`config.mk`:
```
export PLATFORM = ihp-sg13g2
export DESIGN_NAME = ram_access_arbiter
export DESIGN_NICKNAME = d
export VERILOG_FILES = /design/src/rtl/ram_access_arbiter_pkg.sv /design/src/rtl/ram_access_arbiter_rr_arbiter.sv /design/src/rtl/ram_access_arbiter.sv
export SDC_FILE = /design/constraint.sdc
export NUM_CORES = 1
export LEC_CHECK = 0
export BUFFER_PORTS_ARGS = -buffer_cell sg13g2_buf_2
export CAP_MARGIN = 25
export CORE_UTILIZATION = 53
export DETAILED_ROUTE_END_ITERATION = 10
export PLACE_DENSITY = 0.8
export SLEW_MARGIN = 20
export SYNTH_ARGS = -nofsm -noshare
export SYNTH_HDL_FRONTEND = slang
export SYNTH_SLANG_ARGS = --single-unit
```
`constraint.sdc`:
```
create_clock -name clk -period 1.6 [get_ports clk]
set_input_delay 0.08 -clock clk [delete_from_list [all_inputs] [get_ports clk]]
set_output_delay 0.08 -clock clk [all_outputs]
set_load 0.05 [all_outputs]
```
`src/rtl/ram_access_arbiter_pkg.sv`:
```
// Shared definitions for the RAM access arbiter: RAM command opcodes and FSM states.
package RAM_shared_pkg;

  // Opcodes carried in ram_din[9:8]
  localparam logic [1:0] WR_ADDR = 2'b00;
  localparam logic [1:0] WR_DATA = 2'b01;
  localparam logic [1:0] RD_ADDR = 2'b10;
  localparam logic [1:0] RD_DATA = 2'b11;

  typedef enum logic [1:0] {
    IDLE    = 2'd0,
    CMD1    = 2'd1,
    CMD2    = 2'd2,
    WAIT_RD = 2'd3
  } arb_state_e;

endpackage

```
`src/rtl/ram_access_arbiter_rr_arbiter.sv`:
```
// Combinational round-robin pick: searches from ptr+1 upward, wrapping modulo NREQ.
module rr_arbiter #(
  parameter int NREQ = 2,
  parameter int IDX_W = (NREQ > 1) ? $clog2(NREQ) : 1
) (
  input  logic [NREQ-1:0]  req,
  input  logic [IDX_W-1:0] ptr,
  output logic [NREQ-1:0]  winner,
  output logic [IDX_W-1:0] index,
  output logic             found
);

  int               sum;
  logic [IDX_W-1:0] idx;

  // First requester after the last owner wins; the last owner itself is checked last
  always_comb begin
    winner = '0;
    index  = '0;
    found  = 1'b0;
    sum    = 0;
    idx    = '0;
    for (int k = 1; k <= NREQ; k++) begin
      sum = int'(ptr) + k;
      if (sum >= NREQ) sum = sum - NREQ;
      idx = IDX_W'(sum);
      if (!found && req[idx]) begin
        found       = 1'b1;
        winner[idx] = 1'b1;
        index       = idx;
      end
    end
  end

endmodule

```
`src/rtl/ram_access_arbiter.sv`:
```
// Shares the single-port SPI RAM command port between NREQ requesters. Each granted
// request becomes a two-cycle command pair (address then data); reads then wait for
// the RAM response or a timeout before completing back to the owner.
module ram_access_arbiter
  import RAM_shared_pkg::*;
#(
  parameter int NREQ    = 2,
  parameter int ADDR_W  = 8,
  parameter int TIMEOUT = 15
) (
  input  logic                     clk,
  input  logic                     rst_n,
  input  logic [NREQ-1:0]          req,
  input  logic [NREQ-1:0]          we,
  input  logic [NREQ*ADDR_W-1:0]   addr,
  input  logic [NREQ*ADDR_W-1:0]   wdata,
  output logic [NREQ-1:0]          gnt,
  output logic [NREQ-1:0]          done,
  output logic                     err,
  output logic [ADDR_W-1:0]        rdata,
  output logic [ADDR_W+1:0]        ram_din,
  output logic                     ram_rx_valid,
  input  logic [ADDR_W-1:0]        ram_dout,
  input  logic                     ram_tx_valid
);

  localparam int IDX_W = (NREQ > 1) ? $clog2(NREQ) : 1;
  localparam int CNT_W = $clog2(TIMEOUT + 1);
  localparam logic [CNT_W-1:0] CNT_MAX = CNT_W'(TIMEOUT);
  localparam logic [IDX_W-1:0] PTR_RST = IDX_W'(NREQ - 1);

  arb_state_e state, state_next;

  logic [NREQ-1:0]   pick_onehot;
  logic [IDX_W-1:0]  pick_idx;
  logic              pick_found;
  logic [IDX_W-1:0]  ptr;
  logic [IDX_W-1:0]  owner;
  logic              we_l;
  logic [ADDR_W-1:0] addr_l;
  logic [ADDR_W-1:0] wdata_l;
  logic [CNT_W-1:0]  cnt;
  logic              rd_done;
  logic              accept;
  logic              wr_done;
  logic              rd_ok;
  logic              rd_to;
  logic [ADDR_W-1:0] addr_arr  [NREQ];
  logic [ADDR_W-1:0] wdata_arr [NREQ];

  rr_arbiter #(
    .NREQ  (NREQ),
    .IDX_W (IDX_W)
  ) u_rr (
    .req    (req),
    .ptr    (ptr),
    .winner (pick_onehot),
    .index  (pick_idx),
    .found  (pick_found)
  );

  // Unpack the per-requester address/data buses so the winner can be indexed directly
  always_comb begin
    for (int i = 0; i < NREQ; i++) begin
      addr_arr[i]  = addr[i*ADDR_W +: ADDR_W];
      wdata_arr[i] = wdata[i*ADDR_W +: ADDR_W];
    end
  end

  // Completion goes only to the owner; a write completes combinationally in CMD2
  assign done = (wr_done || rd_done) ? (NREQ'(1) << owner) : '0;

  // Next-state and strobe decode; grants are suppressed while reset is asserted
  always_comb begin
    state_next = state;
    gnt        = '0;
    accept     = 1'b0;
    wr_done    = 1'b0;
    rd_ok      = 1'b0;
    rd_to      = 1'b0;
    case (state)
      IDLE: begin
        if (rst_n && pick_found) begin
          accept     = 1'b1;
          gnt        = pick_onehot;
          state_next = CMD1;
        end
      end
      CMD1: state_next = CMD2;
      CMD2: begin
        if (we_l) begin
          wr_done    = rst_n;
          state_next = IDLE;
        end else begin
          state_next = WAIT_RD;
        end
      end
      WAIT_RD: begin
        if (ram_tx_valid) begin
          rd_ok      = 1'b1;
          state_next = IDLE;
        end else if (cnt == CNT_MAX) begin
          rd_to      = 1'b1;
          state_next = IDLE;
        end
      end
      default: state_next = IDLE;
    endcase
  end

  // State register
  always_ff @(posedge clk) begin
    if (!rst_n) state <= IDLE;
    else        state <= state_next;
  end

  // Latch the winning request; only loaded when a grant is issued
  always_ff @(posedge clk) begin
    if (accept) begin
      owner   <= pick_idx;
      we_l    <= we[pick_idx];
      addr_l  <= addr_arr[pick_idx];
      wdata_l <= wdata_arr[pick_idx];
    end
  end

  // RAM command register, RR pointer, timeout counter and read completion
  always_ff @(posedge clk) begin
    if (!rst_n) begin
      ptr          <= PTR_RST;
      cnt          <= '0;
      rd_done      <= 1'b0;
      err          <= 1'b0;
      rdata        <= '0;
      ram_din      <= '0;
      ram_rx_valid <= 1'b0;
    end else begin
      rd_done <= rd_ok || rd_to;
      err     <= rd_to;
      if (accept) begin
        ptr          <= pick_idx;
        ram_rx_valid <= 1'b1;
        ram_din      <= {we[pick_idx] ? WR_ADDR : RD_ADDR, addr_arr[pick_idx]};
      end else if (state == CMD1) begin
        ram_rx_valid <= 1'b1;
        ram_din      <= {we_l ? WR_DATA : RD_DATA, we_l ? wdata_l : {ADDR_W{1'b0}}};
      end else begin
        ram_rx_valid <= 1'b0;
      end
      if (state == CMD2) begin
        cnt <= '0;
      end else if (state == WAIT_RD && cnt != CNT_MAX) begin
        cnt <= cnt + 1'b1;
      end
      if (rd_ok) begin
        rdata <= ram_dout;
      end else if (rd_to) begin
        rdata <= '0;
      end
    end
  end

endmodule
```
==> run summary, run 1 <==
status = finished, final reports clean
Metal2 global-route usage = 20.5%
final worst path period need = 1.31 ns
Yosys cell types = 26
area leader, netlist = dfrbpq_1
Buf/Inv on CP = 2
Synth area leaders = dfrbpq_1 (50%), a21oi_1 (9.3%), mux2_1 (7.8%), o21ai_1 (4.6%), nand3_1 (3.2%)
Setup Fix Bufs, Post-CTS = 0
Layout fillers = 334
Yosys warnings = 1
peak supply drop = 4.16 mV
RSZ-0062 raised after global routing = no
ys flop type = dfrbpq_1
family with the most delay on the worst path = simple AND/OR/NAND/NOR gates
max-cap viol count = 0
Layout Area Growth over Synthesis = 27.5%
DPL Wire Length = 6110 µm
compound-gate portion of the synthesized area = 15.7%
setup TNS = 0 ns
max-fanout violation count = 0
Crit path top cell by count = or2_1
fin nets = 392
Site Rows = 21
Die Y = 119 µm
fmax = 763 MHz
Metal3 GRT Util = 11.1%
post-synthesis mux area share = 7.82%
Yosys reg bits = 38
drt pass-1 iters = 4
vias in the first global route = 1850
largest family of logic cells by synthesized area = simple AND/OR/NAND/NOR gates
CP peak stage delay = 0.23 ns
wire per inst = 21.7 µm
drt via density = 5.31
post-synthesis simple-gate area fraction = 18.3%
area share of the leading cell type in the synthesized netlist = 50.1%
Ant. Diodes = 0
die area = 14100 µm²
first-pass GRT wire length = 11800 µm
H-tree depth = 3
Synth top cells by count = a21oi_1 (38), dfrbpq_1 (38), o21ai_1 (19)
share of cells above drive strength 1 = 23.5%
CTS Buffer Depth = 2
crit path cell chain = or2_1 > or2_1 > buf_1 > nor3_1 > buf_2
initial DRC count = 135
Detailed Route WL = 7490 µm
Die X = 119 µm
IO Pins = 71
cts hold-fix bufs = 1
type of the worst setup path = flip-flop to primary output
post_cts resized = 0
Slew Viols, Final = 0
xor/xnor share of the synthesized area = 0.782%
clk slew on worst S/H paths = 0.04 ns
sequential cell area fraction in the yosys report = 50.1%
CP Capture Type = primary output
Hold Path Class = input port to flip-flop
DRT antenna net count = 0
CTS Sinks = 38
antenna violations before repair = 0
relative slew slack = 85.2%
Port Buf Inserts = 70
GP Congestion = 0.539
actual slew at the worst max-slew pin = 0.372 ns
Initial Util = 56.3%
Mean Syn Cell Area = 16.7 µm²
GRT overflow = 0
Max FO, Critical Path = 7
tapcell count = 0
Synth Instances = 223
routed via count = 1832
Placeable Area = 6590 µm²
Non-Filler Instances = 345
worst skew pair latency = 0.22 ns
R2R Setup Slk = 0.49 ns
largest net degree at the start of global routing = 9
CTS buffer count = 9
WP data arrival = 1.23 ns
slowest cell on the critical path = dfrbpq_1
Setup-failing EPs final = 0
Clock Skew = 0.00369 ns
DR DRC count = 0
Critical Path RT = 1.52 ns
Power Dens Cells = 520 nW/µm²
Worst Setup Start Kind = flip-flop
Cells after DPL = 332
P_leak = 138 nW
TritonCTS clock tree = done
Tcrit/Tclk final = 81.9%
GRT Util Overall = 7.60%
Root Buffer = buf_4
Hold Vio Cnt, Final = 0
Metal4 GRT Util = 0%
synthesized area = 3710 µm²
GR peak layer = Metal2
[worst min-delay path, cell delays in order]
cell and delay (ns):
buf_2 0.06, nand2_1 0.03, a21oi_1 0.05
[metal layers]
metal,wire length [µm],vias to the layer above
Metal1,-,999
Metal2,4030,793
Metal3,3170,40
Metal4,282,0
Metal5,0,-
[per-stage QoR]
stage	utilization [%]	worst slack (ns)	hold slack (ns)	total power, mW	area [µm²]
after floorplan	-	0.399	0.138	1.91	3980
after global placement	69.2	0.536	0.228	2.04	4560
after detailed placement	69.2	0.471	0.238	2.05	4560
after CTS	71.6	0.274	0.0168	2.47	4720
after global routing	71.8	0.177	0.000773	2.58	4740
final	71.8	0.289	0.0256	2.46	4740
[flip-flops by register name (all words and copies together) (netlist names)]
register and cells:
rdata 8, rd_done 1, ram_din 10, ram_rx_valid 1, cnt 4, ptr 1, owner 1, state 2
err 1, we_l 1, wdata_l 8
[layout by cell type, fill, tap and decap left out, types with 9 or more instances in the layout]
cell       n
buf_1     18
nor2_1    11
and2_1    12
tiehi     38
buf_4      9
buf_2     70
o21ai_1   19
nand2_1   10
nand3_1   13
a21oi_1   38
mux2_1    16
and3_1     9
inv_1     16
dfrbpq_1  38
[path summary, 6_finish.rpt]
kind | to | depth (start not counted) | start
worst max-delay path | gnt[0] | 5 | state[1]$_SDFFE_PN0P_
worst min-delay path | rdata[1]$_SDFFE_PN0P_ | 3 | ram_dout[1]
worst max register to register | ram_din[7]$_SDFFE_PN0P_ | 6 | state[0]$_SDFFE_PN0P_
worst min register to register | rdata[7]$_SDFFE_PN0P_ | 2 | rdata[7]$_SDFFE_PN0P_
[where the power goes]
part           internal [mW]  switching [mW]
sequential              1.48          0.0585
clock                  0.210           0.212
combinational          0.211           0.296
[area by class of cell]
type	count	area (µm²)	area share (%)
clock buffers	9	131	2.76
repair buffers	90	798	16.9
inverters	14	76.2	1.61
flip-flops and latches	38	1860	39.3
multi-input cells	154	1580	33.4
clock inverters	2	10.9	0.230
tie cells	38	276	5.82
[cell families after synthesis]
logic type             after synthesis
buffers and inverters               30
XOR/XNOR                             2
AO/OA/AOI/OAI                       62
multiplexers                        16
AND/OR/NAND/NOR                     74
flip-flops                          38
other                                1
Note: power is estimated with default switching activity, not from simulation.
==> run 2: changes to the inputs <==
--- a/config.mk
+++ b/config.mk
@@ -7,9 +7,9 @@
 export LEC_CHECK = 0
 export BUFFER_PORTS_ARGS = -buffer_cell sg13g2_buf_2
 export CAP_MARGIN = 25
-export CORE_UTILIZATION = 53
+export CORE_UTILIZATION = 52
 export DETAILED_ROUTE_END_ITERATION = 10
-export PLACE_DENSITY = 0.8
+export PLACE_DENSITY = 0.78
 export SLEW_MARGIN = 20
 export SYNTH_ARGS = -nofsm -noshare
 export SYNTH_HDL_FRONTEND = slang
==> constraint.sdc (replaced) <==
create_clock -name clk -period 1.3 [get_ports clk]
set_input_delay 0.065 -clock clk [delete_from_list [all_inputs] [get_ports clk]]
set_output_delay 0.065 -clock clk [all_outputs]
set_load 0.05 [all_outputs]
==> run 2 against run 1 <==
Effect of this change: power grew 23%; combinational power grew 22%; core utilization shrank 0.52 points; clock skew shrank 0.0013 ns; die area grew 1.4%; via count shrank 3.1%; sequential power grew 24%; largest power group unchanged; critical path type unchanged; register-to-register slack lost 0.30 ns.
==> run summary, run 2 (synthesis results as in run 1) <==
Critical Path RT = 1.24 ns
P_leak = 145 nW
fmax = 839 MHz
DRT antenna net count = 0
wire per inst = 21.6 µm
CTS Sinks = 38
max-fanout violation count = 0
relative slew slack = 85.4%
Largest Register = ram_din
GP Congestion = 0.541
largest net degree at the start of global routing = 9
Worst Setup Slack, final = 0.108 ns
Worst Setup Start Kind = flip-flop
Power Dens Cells = 638 nW/µm²
DPL Wire Length = 6120 µm
fin nets = 393
RSZ-0062 raised after global routing = no
Cells after DPL = 332
first-pass GRT wire length = 11700 µm
CTS buffer count = 9
Root Buffer = buf_4
final worst path period need = 1.19 ns
Max FO, Critical Path = 8
CP Capture Type = primary output
max-cap viol count = 0
drt pass-1 iters = 4
type of the worst setup path = flip-flop to primary output
Die Y = 120 µm
share of cells above drive strength 1 = 24.0%
Hold Vio Cnt, Final = 0
Setup Fix Bufs, Post-CTS = 0
GRT Util Overall = 7.51%
initial DRC count = 115
IO Pins = 71
Layout Area Growth over Synthesis = 28.0%
Placeable Area = 6670 µm²
actual slew at the worst max-slew pin = 0.367 ns
final hold slack = 0.0122 ns
largest registers = ram_din: 10 flops, rdata: 8 flops, wdata_l: 8 flops
Setup WS pre-CTS = 0.207 ns
DR DRC count = 0
Crit path top cell by count = or2_1
slowest cell on the critical path = dfrbpq_1
Layout fillers = 326
WP data arrival = 1.13 ns
Tcrit/Tclk final = 91.7%
crit path cell chain = or2_1 > or2_1 > nor3_1 > buf_2
clk slew on worst S/H paths = 0.04 ns
vias in the first global route = 1881
most common cell after layout, fill and taps aside = buf_2
number of flip-flops in the largest register = 10
GRT overflow = 0
H-tree depth = 3
CTS Buffer Depth = 2
worst skew pair latency = 0.23 ns
Detailed Route WL = 7470 µm
CP peak stage delay = 0.23 ns
Site Rows = 21
TritonCTS clock tree = done
Setup-failing EPs final = 0
family with the most delay on the worst path = simple AND/OR/NAND/NOR gates
Slew Viols, Final = 0
Non-Filler Instances = 346
Buf/Inv on CP = 1
Initial Util = 55.7%
R2R Setup Slk = 0.19 ns
Ant. Diodes = 0
status = finished, final reports clean
setup TNS = 0 ns
drt via density = 5.13
die area = 14300 µm²
routed via count = 1775
antenna violations before repair = 0
tapcell count = 0
most frequent cells in the layout = buf_2 (72), a21oi_1 (38), dfrbpq_1 (38), tiehi (38), o21ai_1 (19)
Port Buf Inserts = 70
Hold Path Class = input port to flip-flop
peak supply drop = 4.19 mV
Die X = 120 µm
Clock Skew = 0.00240 ns
==> run 2: cell count changes in the layout (fill, tap and decap cells not counted), sizes merged <==
cell | previous run | this run
dlygate4sd3 | 2 | 3
==> run 2: per-stage QoR <==
stage	area, µm²	util [%]	total power, mW
detailed placement	4570	68.5	2.53
global route	4760	71.3	3.17
floorplan	3980	-	2.35
CTS	4740	71.1	3.05
finish	4760	71.3	3.04
global placement	4570	68.5	2.51
==> run 2: report_power, final <==
group	total (mW)	switching, mW	internal (mW)
clock network	0.522	0.264	0.258
logic	0.618	0.356	0.262
registers	1.90	0.0797	1.82
total	3.04	0.699	2.34
==> run 2: layer usage <==
layer	vias up	track usage (%)	wire (µm)
Metal1	1001	-	-
Metal4	0	0.133	173
Metal5	-	0	0
Metal2	742	20.2	4260
Metal3	32	10.9	3030
==> run 2: timing repair <==
item | 4_1_cts | 5_1_grt
endpoints found under the setup margin | 0 | 0
hold buffers | 2 | 1
endpoints found under the hold margin | 2 | 1
resized for setup | 0 | 0
==> run 2: final cells by class <==
cell class / instances / area (µm²) / area share (%)
clock inverter: 2 / 10.9 / 0.229
tie: 38 / 276 / 5.80
sequential: 38 / 1860 / 39.1
timing repair buffer: 91 / 818 / 17.2
multi-input combinational: 154 / 1580 / 33.3
clock buffer: 9 / 131 / 2.75
inverter: 14 / 76.2 / 1.60
==> run 2: final timing paths <==
kind | startpoint | end | cells after the start
max | state[1]$_SDFFE_PN0P_ | gnt[0] | 4
min | ram_dout[7] | rdata[7]$_SDFFE_PN0P_ | 3
max reg2reg | state[0]$_SDFFE_PN0P_ | rdata[4]$_SDFFE_PN0P_ | 6
min reg2reg | rdata[7]$_SDFFE_PN0P_ | rdata[7]$_SDFFE_PN0P_ | 2
==> run 2: worst register-to-register path: cells and delay by family, from the launching register on <==
| family | cells | stage delay (ns) |
|---|---|---|
| simple gates | 3 | 0.40 |
| compound gates | 1 | 0.07 |
| buf+inv | 2 | 0.30 |
| flops | 1 | 0.23 |
